$ cat src/rtl/ecc_decode_arbiter.sv
// Round-robin arbiter sharing one SEC Hamming decoder among NUM_REQ requesters.
// Tags track decoder latency; each result returns through a credited, in-order FIFO.
module ecc_decode_arbiter #(
  parameter int unsigned NUM_REQ     = 4,
  parameter int unsigned DATA_WIDTH  = 16,
  parameter int unsigned ENC_WIDTH   = 21,
  parameter int unsigned DEC_LATENCY = 1,
  parameter int unsigned FIFO_DEPTH  = 4
) (
  input  logic                           clk,
  input  logic                           rstb,
  input  logic [NUM_REQ-1:0]             req_valid,
  input  logic [NUM_REQ*ENC_WIDTH-1:0]   req_encoded,
  output logic [NUM_REQ-1:0]             req_ready,
  output logic [ENC_WIDTH-1:0]           dec_encoded_data,
  input  logic [DATA_WIDTH-1:0]          dec_decoded_data,
  input  logic                           dec_valid,
  output logic [NUM_REQ-1:0]             rsp_valid,
  output logic [DATA_WIDTH-1:0]          rsp_data,
  output logic                           rsp_ok,
  input  logic [NUM_REQ-1:0]             rsp_ready,
  input  logic                           err_clr,
  output logic [15:0]                    err_count
);

  localparam int unsigned ID_W  = (NUM_REQ > 1) ? $clog2(NUM_REQ) : 1;
  localparam int unsigned PTR_W = (FIFO_DEPTH > 1) ? $clog2(FIFO_DEPTH) : 1;
  localparam int unsigned CNT_W = PTR_W + 1;
  localparam int unsigned OCC_W = $clog2(FIFO_DEPTH + DEC_LATENCY + 1) + 1;
  localparam int unsigned ERR_W = 16;

  if (DEC_LATENCY < 1) begin : g_chk_lat
    $error("ecc_decode_arbiter: DEC_LATENCY must be >= 1");
  end
  if (FIFO_DEPTH < DEC_LATENCY + 1) begin : g_chk_depth
    $error("ecc_decode_arbiter: FIFO_DEPTH must be >= DEC_LATENCY+1");
  end
  if ((FIFO_DEPTH < 2) || ((FIFO_DEPTH & (FIFO_DEPTH - 1)) != 0)) begin : g_chk_pow2
    $error("ecc_decode_arbiter: FIFO_DEPTH must be a power of 2");
  end
  if ((NUM_REQ < 2) || (NUM_REQ > 8)) begin : g_chk_nreq
    $error("ecc_decode_arbiter: NUM_REQ must be 2..8");
  end

  logic [ID_W-1:0]        r_rr_ptr;
  logic [ENC_WIDTH-1:0]   r_dec_enc;
  logic [DEC_LATENCY:0]   r_tag_vld;
  logic [ID_W-1:0]        r_tag_id [DEC_LATENCY+1];
  logic [ID_W-1:0]        r_fifo_id [FIFO_DEPTH];
  logic [DATA_WIDTH-1:0]  r_fifo_data [FIFO_DEPTH];
  logic [FIFO_DEPTH-1:0]  r_fifo_ok;
  logic [PTR_W-1:0]       r_wr_ptr;
  logic [PTR_W-1:0]       r_rd_ptr;
  logic [CNT_W-1:0]       r_fifo_cnt;
  logic [ERR_W-1:0]       r_err_cnt;

  logic [ID_W-1:0]        w_grant;
  logic                   w_any;
  logic [NUM_REQ-1:0]     w_grant_oh;
  logic [ID_W-1:0]        w_rr_next;
  logic [ENC_WIDTH-1:0]   w_sel_enc;
  logic [OCC_W-1:0]       w_inflight;
  logic                   w_credit;
  logic                   w_xfer;
  logic                   w_push;
  logic                   w_pop;
  logic                   w_empty;
  logic                   w_full;

  // Requester index at distance ofs above base, wrapping at NUM_REQ.
  function automatic logic [ID_W-1:0] rr_idx(input logic [ID_W-1:0] base,
                                             input int unsigned ofs);
    int unsigned sum;
    sum = 32'(base) + ofs;
    if (sum >= NUM_REQ) sum = sum - NUM_REQ;
    return ID_W'(sum);
  endfunction

  // Round-robin search starting at the pointer.
  always_comb begin
    w_grant = '0;
    w_any   = 1'b0;
    for (int unsigned k = 0; k < NUM_REQ; k++) begin
      if (!w_any && req_valid[rr_idx(r_rr_ptr, k)]) begin
        w_grant = rr_idx(r_rr_ptr, k);
        w_any   = 1'b1;
      end
    end
  end

  always_comb begin
    w_sel_enc = '0;
    for (int unsigned k = 0; k < NUM_REQ; k++) begin
      if (w_grant == ID_W'(k)) w_sel_enc = req_encoded[k*ENC_WIDTH +: ENC_WIDTH];
    end
  end

  // Words in the tag pipe still hold a FIFO slot, so they count against credit.
  always_comb begin
    w_inflight = '0;
    for (int unsigned s = 0; s <= DEC_LATENCY; s++) begin
      w_inflight = w_inflight + OCC_W'(r_tag_vld[s]);
    end
    w_credit = (w_inflight + OCC_W'(r_fifo_cnt)) < OCC_W'(FIFO_DEPTH);
  end

  assign w_grant_oh = w_any ? (NUM_REQ'(1) << w_grant) : '0;
  assign req_ready  = (rstb && w_credit) ? w_grant_oh : '0;
  assign w_xfer     = |(req_valid & req_ready);
  assign w_rr_next  = (w_grant == ID_W'(NUM_REQ - 1)) ? '0 : w_grant + ID_W'(1);

  always_ff @(posedge clk or negedge rstb) begin
    if (!rstb) begin
      r_rr_ptr  <= '0;
      r_dec_enc <= '0;
      r_tag_vld <= '0;
    end else begin
      r_tag_vld <= {r_tag_vld[DEC_LATENCY-1:0], w_xfer};
      if (w_xfer) begin
        r_rr_ptr  <= w_rr_next;
        r_dec_enc <= w_sel_enc;
      end
    end
  end

  // Requester ids travel alongside the decoder; validity lives in r_tag_vld.
  always_ff @(posedge clk) begin
    r_tag_id[0] <= w_grant;
    for (int unsigned s = 1; s <= DEC_LATENCY; s++) begin
      r_tag_id[s] <= r_tag_id[s-1];
    end
  end

  assign dec_encoded_data = r_dec_enc;

  assign w_push  = r_tag_vld[DEC_LATENCY];
  assign w_empty = (r_fifo_cnt == '0);
  assign w_full  = (r_fifo_cnt == CNT_W'(FIFO_DEPTH));

  assign rsp_valid = w_empty ? '0 : (NUM_REQ'(1) << r_fifo_id[r_rd_ptr]);
  assign rsp_data  = w_empty ? '0 : r_fifo_data[r_rd_ptr];
  assign rsp_ok    = !w_empty && r_fifo_ok[r_rd_ptr];
  assign w_pop     = |(rsp_valid & rsp_ready);

  always_ff @(posedge clk or negedge rstb) begin
    if (!rstb) begin
      r_wr_ptr   <= '0;
      r_rd_ptr   <= '0;
      r_fifo_cnt <= '0;
    end else begin
      if (w_push) r_wr_ptr <= r_wr_ptr + PTR_W'(1);
      if (w_pop)  r_rd_ptr <= r_rd_ptr + PTR_W'(1);
      case ({w_push, w_pop})
        2'b10:   r_fifo_cnt <= r_fifo_cnt + CNT_W'(1);
        2'b01:   r_fifo_cnt <= r_fifo_cnt - CNT_W'(1);
        default: r_fifo_cnt <= r_fifo_cnt;
      endcase
    end
  end

  // When full, push+pop writes the slot being vacated by the head.
  always_ff @(posedge clk) begin
    if (w_push) begin
      r_fifo_id[r_wr_ptr]   <= r_tag_id[DEC_LATENCY];
      r_fifo_data[r_wr_ptr] <= dec_decoded_data;
      r_fifo_ok[r_wr_ptr]   <= dec_valid;
    end
  end

  always_ff @(posedge clk or negedge rstb) begin
    if (!rstb) begin
      r_err_cnt <= '0;
    end else if (err_clr) begin
      r_err_cnt <= '0;
    end else if (w_push && !dec_valid && (r_err_cnt != '1)) begin
      r_err_cnt <= r_err_cnt + ERR_W'(1);
    end
  end

  assign err_count = r_err_cnt;

  always @(posedge clk) begin
    if (rstb && w_push && !w_pop) assert (!w_full);
  end

endmodule

$ cat config.mk
export PLATFORM = asap7
export DESIGN_NAME = ecc_decode_arbiter
export DESIGN_NICKNAME = d
export VERILOG_FILES = /design/src/rtl/ecc_decode_arbiter.sv
export SDC_FILE = /design/constraint.sdc
export NUM_CORES = 1
export LEC_CHECK = 0
export BUFFER_PORTS_ARGS = -buffer_cell BUFx2_ASAP7_75t_R
export CAP_MARGIN = 20
export CORE_ASPECT_RATIO = 1.2
export CORE_MARGIN = 1
export CORE_UTILIZATION = 40
export CORNER = TC
export CTS_BUF_LIST = BUFx4_ASAP7_75t_R
export DETAILED_ROUTE_END_ITERATION = 7
export PLACE_DENSITY = 0.71
export SLEW_MARGIN = 20
export SYNTH_ARGS = -nofsm -noshare
export SYNTH_HDL_FRONTEND = slang
export SYNTH_SLANG_ARGS = --single-unit
$ cat constraint.sdc
# times in ps, capacitances in fF
create_clock -name clk -period 420 [get_ports clk]
set_input_delay 21 -clock clk [delete_from_list [all_inputs] [get_ports clk]]
set_output_delay 21 -clock clk [all_outputs]
set_load 2 [all_outputs]
==> run metrics, run 1 <==
outcome=complete, no violations; gr usage total=0.0810; drt pass-1 iters=4; final core occ=0.518; Fmax=2490 MHz; CORE AREA=242 sq um; wirelength, routed=2080 um; CTS root buf=BUFx4; multi-input logic area=48.2 sq um; Relative slew margins=0.453; crit path cell chain=AND3x1, AO221x2, AO21x2, BUFx3, NOR2x2, AND2x2, BUFx2; crit start category=register; wire per inst=1.73 um; post-synthesis register bit count=128; worst path bufs/invs=2; Hold Fails Final Rpt=0; most common cell after layout, fill and taps aside=BUFx2; H-tree lvl count=4; Top-Level Pins=174; register area=41.5 sq um; TritonCTS Buffers=17; worst hold-check path type=in -> async; Setup CP Type=reg -> out; Max Slew Vio Count=0; vias=7571; YS warnings=1; most frequent cells in the layout=BUFx2 (279), INVx1 (96), DFFHQNx1 (80); Post-synth ARST share=0.375; Worst EP arrival=380 ps; Sink Count=128; DR DRC count=0; # rows=63; unrepaired setup endpoints after global routing=false; CP Capture Type=output port; Worst Skew=5.05 ps; vias in the first global route=7025; Die Y=19.1 um; Design Area, Final=125 sq um; cells after synthesis=751; Fin Hold WS=2.60 ps; Synth Area per Inst=0.130 sq um; Initial DRC Count=178; global-route wire length before repair=3300 um; largest net degree at the start of global routing=69; Synth-to-Final Area Change=27.8%; Post-Layout Cell Count=1203; die width=16.3 um; P_leak=93.5 nW; Tightest Pin Transition=175 ps; share of layout cells above drive strength 1=0.445; HPWL after DPL=1440 um; Final ANT Viol Nets=0; placed cell areas=114 sq um; Bufs on Longest Clock Path=2; Via density=6.29; Setup-failing EPs final=0; Cells after DPL=1063; Top FF cell, synth=DFFHQNx1; Pwr Total=2.06 mW; Syn Std Cell Area=97.8 sq um; Peak supply drop=4880 uV; Placer Congestion=0.579; GR Overflow Total=0; clk slew on worst S/H paths=25 ps; slowest CP cell=DFFASRHQNx1; setup_tns=0 ps; required time of the critical path=399 ps; ANT cells=0; Tcrit/Tclk final=0.955; Yosys cell types=38; Crit path max-delay family=simple AND/OR/NAND/NOR gates; initial core utilization=0.405; CP Max Fanout=24; die area=311 sq um; Period minus WS final=401 ps; max incr delay on CP=79 ps; setup slack at placement=86.5 ps; maxcap violations=0; PD cells=16500 mW/mm^2; setup ws final=18.7 ps; clock tree from TritonCTS=done; fillers=1262; Final #Nets=1176; worst skew pair latency=75 ps; Port Buffers=173; sequential area share after synthesis=0.424
## tightest hold or removal path, delay by kind of cell
kind / cells / cell delay (ps)
buffers and inverters: 3 / 96
## cell families (layout without fill, tap and decap cells)
kind of cell             Yosys count  count (layout)  synth area share
AO/OA/AOI/OAI                    220             220             0.250
flip-flops                       128             128             0.424
adder cells (fa/ha/maj)            1               1           0.00134
other                              1              48          0.000447
XOR/XNOR                           9               9            0.0149
buffers and inverters            145             424            0.0821
AND/OR/NAND/NOR                  247             247             0.226
## layer usage
| layer | vias to the layer above | track usage | wire [um] |
|---|---|---|---|
| M1 | 3096 | - | - |
| M2 | 3987 | 0.171 | 773 |
| M3 | 420 | 0.154 | 954 |
| M4 | 66 | 0.0571 | 302 |
| M5 | 2 | 0.0177 | 47 |
| M6 | 0 | 0 | 1 |
| M7 | - | 0 | 0 |
## registers in the layout, summed over array words and instances (netlist names), 3 cells and up
name,cells
r_fifo_cnt,3
err_count,16
dec_encoded_data,21
r_fifo_data,64
r_tag_id,4
r_fifo_id,8
r_fifo_ok,4
## power by group
group          switching [mW]  internal, mW  total (mW)
combinational           0.500         0.587        1.09
clock                   0.147        0.0952       0.242
sequential              0.127         0.604       0.731
## cell usage after synthesis, types with 3 or more instances
master        n  area, sq um
AO221x2      11         1.76
INVx1        96         4.20
AOI21x1       3        0.350
OR4x1         6        0.612
DFFHQNx1     80         23.3
OR2x2         9        0.787
OAI21x1       5        0.583
BUFx6f        3        0.437
OA211x2      38         4.43
AND3x1       23         2.01
BUFx3         5        0.437
AND2x2       33         2.89
AO221x1      16         2.33
XNOR2x2       7         1.12
AO21x1       74         6.47
NAND2x1      75         6.56
DFFASRHQNx1  48         18.2
NOR2x1       78         6.82
OA21x2       45         4.59
AO22x1       21         2.76
BUFx2        39         2.84
OR3x1        14         1.22
## timing repair
action | in CTS | in global routing
resized for setup | 0 | 0
hold buffers | 95 | 11
hold endpoints to repair | 145 | 22
endpoints found under the setup margin | 0 | 1
setup buffers | 0 | 2
## worst paths after layout
check	from	to	slack, ps	cells after the start
setup / recovery	r_rr_ptr[0]	req_ready[2]	19	7
setup reg to reg	r_rr_ptr[0]	dec_encoded_data[9]	64	8
max in group asynchronous	rstb	dec_encoded_data[1]	379	3
min in group clk	req_encoded[8]	dec_encoded_data[8]	5	4
hold / removal	rstb	r_tag_vld[0]	3	3
hold reg to reg	r_tag_id[0][1]	r_tag_id[0][3]	38	1
## layout make-up
class / instances / area share
clock inverter: 13 / 0.0122
clock buffer: 19 / 0.0155
inverter: 98 / 0.0345
tie: 48 / 0.0168
sequential: 128 / 0.332
multi-input combinational: 477 / 0.386
tap: 126 / 0.0294
timing repair buffer: 294 / 0.174
(Power assumes the default switching activity.)
==> run 2, diff against run 1 <==
--- a/config.mk
+++ b/config.mk
@@ -5,6 +5,7 @@
 export SDC_FILE = /design/constraint.sdc
 export NUM_CORES = 1
 export LEC_CHECK = 0
+export ABC_AREA = 1
 export BUFFER_PORTS_ARGS = -buffer_cell BUFx2_ASAP7_75t_R
 export CAP_MARGIN = 20
 export CORE_ASPECT_RATIO = 1.2
@@ -13,7 +14,7 @@
 export CORNER = TC
 export CTS_BUF_LIST = BUFx4_ASAP7_75t_R
 export DETAILED_ROUTE_END_ITERATION = 7
-export PLACE_DENSITY = 0.71
+export PLACE_DENSITY = 0.7
 export SLEW_MARGIN = 20
 export SYNTH_ARGS = -nofsm -noshare
 export SYNTH_HDL_FRONTEND = slang
==> run 2 against run 1 <==
The flow now finishes with violations (negative setup slack); worst hold slack improved by 1.8 ps; clock power is 2% higher; sequential cell count did not move; sequential share of layout area is 5.0 points lower; synthesized cell count increased by 21%; critical path depth grew 6; fmax fell by 5.4%; clock-buffer cell count did not move; utilization grew 0.28 points; clock skew grew 1.2 ps; synthesized area up 17%; non-clock buffer count rose by 60.
==> run metrics, run 2 <==
Period minus WS final=424 ps (+23.1 ps); Pwr Total=3.00 mW (+46%); crit path from=r_rr_ptr[0]; gr usage total=0.0854 (+0.00440); M3 usage in global routing=0.173 (+0.0189); wirelength, routed=2540 um (+22%); routing usage on M4=0.0396 (-0.0175); worst path bufs/invs=4 (+2); Top FF cell, synth=DFFHQNx1; Hold Fails Final Rpt=0 (unchanged); largest net degree at the start of global routing=49 (-29%); Initial DRC Count=139 (-22%); Max Slew Vio Count=0 (unchanged); Setup-failing EPs final=3 (+3); Bufs on Longest Clock Path=2 (unchanged); setup slack at placement=10.3 ps (-76.2 ps); most common cell in the netlist=INVx1; share of layout cells above drive strength 1=0.369 (-0.0754); GR Overflow Total=0 (unchanged); CORE AREA=283 sq um (+17%); sequential area share after synthesis=0.362 (-0.0625); GR peak layer=M2; Final ANT Viol Nets=0 (unchanged); Synth Area per Inst=0.126 sq um (-2.9%); P_leak=109 nW (+17%); # rows=68 (+7.9%); cells after synthesis=907 (+21%); Final #Nets=1385 (+18%); Via density=6.21 (-1.3%); Post-synth ARST share=0.375 (unchanged); FF-to-FF path depth=13 (+5); commonest cells in the netlist=INVx1 (143), AO21x1 (137), NOR2x1 (125), DFFHQNx1 (80), NOR3x1 (70); Top reg by flops=r_fifo_data; Fmax=2360 MHz (-5.4%); vias in the first global route=8479 (+21%); most frequent cells in the layout=BUFx2 (293), INVx1 (142), AO21x1 (137); crit path cell chain=BUFx6f, XNOR2x2, OAI21x1, NAND2x2, NOR2x2, NAND3x1, AOI21x1, BUFx10, BUFx3, NOR3x1, NOR3x1, AOI21x1, BUFx2; dominant cell type by area after synthesis=DFFHQNx1; CTS root buf=BUFx4; most common cell after layout, fill and taps aside=BUFx2; failing checks=negative setup slack; largest cells by area after synthesis=DFFHQNx1 (20%), DFFASRHQNx1 (16%), AO21x1 (10%), NOR3x1 (9.8%), NOR2x1 (9.5%); CP Capture Type=register; Top-Level Pins=174 (unchanged); M2 usage=0.182 (+0.0113); Worst EP arrival=480 ps (+100 ps); Port Buffers=173 (unchanged); reg-to-reg critical path startpoint=r_rr_ptr[0]; outcome=complete, but fails checks; required time of the critical path=476 ps (+77 ps); setup ws final=-4.37 ps (-23.1 ps); post-synth top area share=0.203 (-0.0351); Setup CP Type=reg -> reg; max incr delay on CP=69 ps (-10 ps); DR DRC count=0 (unchanged); vias=8830 (+17%); Crit path max-delay family=buffers and inverters; HPWL after DPL=1720 um (+19%); worst hold-check path type=in -> reg; PD cells=20400 mW/mm^2 (+24%); R2R setup slack=-4 ps (-69 ps); initial core utilization=0.406 (+0.00101); Peak supply drop=8480 uV (+74%); Die Y=20.6 um (+7.4%); YS warnings=1 (unchanged); register area=41.5 sq um (unchanged); worst skew pair latency=76 ps (about the same); H-tree lvl count=4 (unchanged); stages on the worst setup path=13 (+6); clk slew on worst S/H paths=26 ps (+2 ps); Tightest Pin Transition=202 ps (+27.0 ps); crit start category=register; TritonCTS Buffers=17 (unchanged); post-synthesis register bit count=128 (unchanged); Relative slew margins=0.368 (-0.0844); CP Max Fanout=15 (-38%); die area=359 sq um (+15%); maxcap violations=0 (unchanged); slowest CP cell=DFFASRHQNx1; drt pass-1 iters=4 (unchanged); Synth-to-Final Area Change=28.2%; ANT cells=0 (unchanged); Placer Congestion=0.563 (-2.6%); Tcrit/Tclk final=1.01 (+0.0550); fillers=1429 (+13%); die width=17.5 um (+7.3%); Critical Path End=dec_encoded_data[11]; Critical R2R Capture=dec_encoded_data[11]; wire per inst=1.79 um (+3.6%); Worst Skew=6.25 ps (+1.20 ps); unrepaired setup endpoints after global routing=true; global-route wire length before repair=4030 um (+22%); max reg flops=64 (unchanged); Syn Std Cell Area=115 sq um (+17%); multi-input logic area=62.0 sq um (+29%); Sink Count=128 (unchanged); Yosys cell types=33 (-13%); clock tree from TritonCTS=done
run 2: cells by family after synthesis:
family,after synthesis,share of synthesized area
buffers and inverters,202,0.104
DFF,128,0.362
other,1,0.000381
xor gates and xnor gates,10,0.0141
AOI/OAI and AO/OA,256,0.220
and+or+nand+nor,310,0.299
run 2: what timing repair did:
| item | 4_1_cts | 5_1_grt |
|---|---|---|
| pin swaps | 4 | 19 |
| hold buffers | 112 | 10 |
| hold endpoints to repair | 141 | 27 |
| gates resized for setup | 13 | 18 |
| endpoints found under the setup margin | 4 | 15 |
| gates cloned | 3 | 1 |
| setup buffers | 12 | 18 |
run 2: metal layers:
metal  up-vias  wire length [um]
M7           -                 0
M6           0                 2
M5           2                76
M4          91               274
M3         455              1270
M2        4699               922
M1        3583                 -
run 2: final cells by class:
| type | count | area share |
|---|---|---|
| tap | 136 | 0.0270 |
| inverter | 148 | 0.0452 |
| multi-input combinational | 576 | 0.422 |
| clock inverter | 13 | 0.00773 |
| sequential | 128 | 0.282 |
| timing repair buffer | 354 | 0.188 |
| tie | 48 | 0.0143 |
| clock buffer | 19 | 0.0132 |
run 2: stage by stage:
stage / utilization / setup TNS [ps] / hold WS [ps] / std cells / area, sq um
floorplan: - / 0 / -0.163 / 954 / 117
global placement: 0.462 / 0 / 42.9 / 1234 / 131
detailed placement: 0.462 / 0 / 42.8 / 1234 / 131
CTS: 0.508 / 0 / 0.0560 / 1393 / 144
global route: 0.520 / -159 / 0.0391 / 1422 / 147
finish: 0.520 / -9.74 / 4.39 / 1422 / 147
run 2: power breakdown:
part	internal, mW	total, mW	switching (mW)	leakage (nW)
sequential	0.621	0.725	0.104	26.4
clock	0.0958	0.246	0.151	3.60
combinational	0.920	2.03	1.11	79.4
run 2: worst min path at each step:
stage / end / from / depth (start not counted)
final: dec_encoded_data[1] / req_encoded[64] / 6
after global placement: r_tag_id[0][3] / r_tag_id[0][1] / 1
after CTS: r_fifo_data[1][6] / dec_decoded_data[6] / 4
after detailed placement: r_tag_id[0][3] / r_tag_id[0][1] / 1
after global routing: r_fifo_data[1][15] / dec_decoded_data[15] / 4
after floorplan: dec_encoded_data[0] / rstb / 0
run 2: worst reg2reg max path, stage by stage (launching register included):
cell	delay, ps
DFFASRHQNx1	69
BUFx6f	29
XNOR2x2	34
OAI21x1	21
NAND2x2	29
NOR2x2	20
NAND3x1	23
AOI21x1	25
BUFx10	31
BUFx3	39
NOR3x1	32
NOR3x1	20
AOI21x1	15
BUFx2	19
==> run 3, diff against run 2 <==
--- a/config.mk
+++ b/config.mk
@@ -8,13 +8,15 @@
 export ABC_AREA = 1
 export BUFFER_PORTS_ARGS = -buffer_cell BUFx2_ASAP7_75t_R
 export CAP_MARGIN = 20
+export CELL_PAD_IN_SITES_DETAIL_PLACEMENT = 1
+export CELL_PAD_IN_SITES_GLOBAL_PLACEMENT = 2
 export CORE_ASPECT_RATIO = 1.2
 export CORE_MARGIN = 1
-export CORE_UTILIZATION = 40
+export CORE_UTILIZATION = 37
 export CORNER = TC
 export CTS_BUF_LIST = BUFx4_ASAP7_75t_R
 export DETAILED_ROUTE_END_ITERATION = 7
-export PLACE_DENSITY = 0.7
+export PLACE_DENSITY = 0.92
 export SLEW_MARGIN = 20
 export SYNTH_ARGS = -nofsm -noshare
 export SYNTH_HDL_FRONTEND = slang
==> run 3 against run 2 <==
The flow now finishes without violations; die area is 7.2% higher; clock-buffer cell count down 1; sequential power about the same; clock skew shrank 0.47 ps; fmax rose by 2.5%; critical path depth is 2 higher; final cell count grew 2.7%; worst setup slack gained 11 ps; sequential cell count did not move; design area grew 1.7%; critical path type unchanged; global-route usage up 0.80 points.
==> run metrics, run 3 (same netlist as run 2, synthesis figures left out) <==
gr usage total=0.0935 (+0.00803); Tightest Pin Transition=185 ps (-17.3 ps); wirelength, routed=2950 um (+16%); CTS root buf=BUFx4; HPWL after DPL=1850 um (+8.0%); Post-Layout Cell Count=1460 (+2.7%); worst hold-check path type=in -> reg; TritonCTS Buffers=17 (unchanged); CORE AREA=307 sq um (+8.8%); initial core utilization=0.373 (-0.0329); largest net degree at the start of global routing=49 (unchanged); most frequent cells in the layout=BUFx2 (333), INVx1 (142), AO21x1 (137); Worst EP arrival=474 ps (-6 ps); Clock power frac=0.085 (+0.003); Psw=1.37 mW (+0.42%); Crit path max-delay family=simple AND/OR/NAND/NOR gates; Tcrit/Tclk final=0.985 (-0.0250); most common cell after layout, fill and taps aside=BUFx2; max incr delay on CP=69 ps (about the same); vias=9030 (+2.3%); Via density=6.18 (-0.40%); slowest CP cell=DFFASRHQNx1; H-tree lvl count=4 (unchanged); Placer Congestion=0.538 (-4.5%); clk slew on worst S/H paths=26 ps (about the same); Fin Hold WS=3.55 ps (-0.837 ps); share of layout cells above drive strength 1=0.381 (+0.0115); global-route wire length before repair=4630 um (+15%); stages on the worst setup path=15 (+2); Synth-to-Final Area Change=30.3%; crit start category=register; # rows=71 (+4.4%); Hold Fails Final Rpt=0 (unchanged); Port Buffers=173 (unchanged); setup_tns=0 ps (+9.74 ps); Comb pwr share=0.671 (-0.005); Max Slew Vio Count=0 (unchanged); Peak supply drop=7300 uV (-14%); Setup CP Type=reg -> reg; Final ANT Viol Nets=0 (unchanged); CP Max Fanout=28 (+13); Sink Count=128 (unchanged); hold path cells=6 (unchanged); P_leak=111 nW (+1.4%); vias in the first global route=9291 (+9.6%); P_int=1.60 mW (-2.5%); Relative slew margins=0.422 (+0.0541); ANT cells=0 (unchanged); required time of the critical path=480 ps (+4 ps); switching portion of total power=0.462 (+0.00733); Cells after DPL=1241 (+0.57%); worst path bufs/invs=6 (+2); Flop pwr share=0.244 (+0.003); Period minus WS final=414 ps (-10.5 ps); outcome=complete, no violations; Initial DRC Count=119 (-14%); maxcap violations=0 (unchanged); cell mode on critical path=NAND2x1; CP Capture Type=register; Top-Level Pins=174 (unchanged); Final #Nets=1417 (+2.3%); worst skew pair latency=76 ps (about the same); max reg flops=64 (unchanged); crit path cell chain=BUFx6f, BUFx6f, NAND2x1, NAND2x1, NAND2x2, NAND3x1, NAND2x1, OAI21x1, BUFx3, BUFx3, BUFx10, NOR3x1, NOR3x1, AOI21x1, BUFx2; Die Y=21.3 um (+3.6%); fillers=2168 (+52%); Worst Skew=5.78 ps (-0.468 ps); clock tree from TritonCTS=done; Bufs on Longest Clock Path=2 (unchanged); FF-to-FF path depth=15 (+2); Top reg by flops=r_fifo_data; unrepaired setup endpoints after global routing=true; Setup-failing EPs final=0 (-3); PD cells=19900 mW/mm^2 (-2.8%); GR Overflow Total=0 (unchanged); Fmax=2420 MHz (+2.5%); drt pass-1 iters=3 (-1); DR DRC count=0 (unchanged); die area=385 sq um (+7.2%); die width=18.1 um (+3.5%); wire per inst=2.02 um (+13%)
## run 3: cell count changes in the layout (fill, tap and decap cells not counted), sizes merged
cell	change
BUF	+31
CKINVDC	+2
INV	-1
## run 3: power groups by stage
stage | sequential, mW | combinational (mW) | clock (mW)
2_1_floorplan | 0.727 | 1.60 | 0
3_3_place_gp | 0.740 | 1.76 | 0
3_5_place_dp | 0.743 | 1.78 | 0
4_1_cts | 0.725 | 1.94 | 0.257
5_1_grt | 0.735 | 2.09 | 0.267
6_report | 0.725 | 1.99 | 0.252
## run 3: metrics by stage
stage | worst slack, ps | power [mW] | instance area [sq um] | util
global placement | 32.3 | 2.50 | 131 | 0.426
global route | -9.11 | 3.09 | 150 | 0.486
detailed placement | 25.0 | 2.52 | 131 | 0.426
floorplan | 70.1 | 2.33 | 117 | -
CTS | 0.345 | 2.92 | 148 | 0.482
finish | 6.14 | 2.97 | 150 | 0.486
## run 3: repair_timing
action	in CTS	in global routing
setup endpoints to repair	4	24
pin swaps	7	11
hold buffers	158	6
setup buffers	19	5
cloned	0	0
endpoints found under the hold margin	130	15
gates resized for setup	11	17
## run 3: path summary, 6_finish.rpt
| check | from | endpoint | slack, ps |
|---|---|---|---|
| max | r_rr_ptr[0] | dec_encoded_data[2] | 6 |
| min | req_encoded[67] | dec_encoded_data[4] | 4 |
| max reg2reg | r_rr_ptr[0] | dec_encoded_data[2] | 6 |
| min reg2reg | r_tag_id[0][0] | r_tag_id[0][2] | 41 |
| max in group asynchronous | rstb | dec_encoded_data[8] | 350 |
| min in group asynchronous | rstb | err_count[7] | 10 |
## run 3: worst reg2reg max path, stage delays in order (launching register included)
cell         delay [ps]
DFFASRHQNx1          69
BUFx6f               27
BUFx6f               18
NAND2x1              18
NAND2x1              16
NAND2x2              22
NAND3x1              23
NAND2x1              22
OAI21x1              19
BUFx3                25
BUFx3                19
BUFx10               31
NOR3x1               37
NOR3x1               19
AOI21x1              14
BUFx2                19
## run 3: final cells by class
type / instances / area [sq um] / area share
Sequential cell: 128 / 41.5 / 0.278
Tap cell: 142 / 4.14 / 0.0277
Clock inverter: 14 / 1.78 / 0.0119
Clock buffer: 18 / 1.84 / 0.0123
Inverter: 148 / 6.59 / 0.0441
Timing Repair Buffer: 386 / 29.9 / 0.200
Tie cell: 48 / 2.10 / 0.0140
Multi-Input combinational cell: 576 / 61.6 / 0.412
## run 3: layer usage
layer / vias to the layer above / wire, um / GRT usage
M5: 4 / 115 / 0.0289
M2: 4892 / 1050 / 0.183
M1: 3647 / - / -
M4: 108 / 214 / 0.0310
M7: - / 0 / 0
M6: 4 / 0 / 0
M3: 375 / 1570 / 0.209
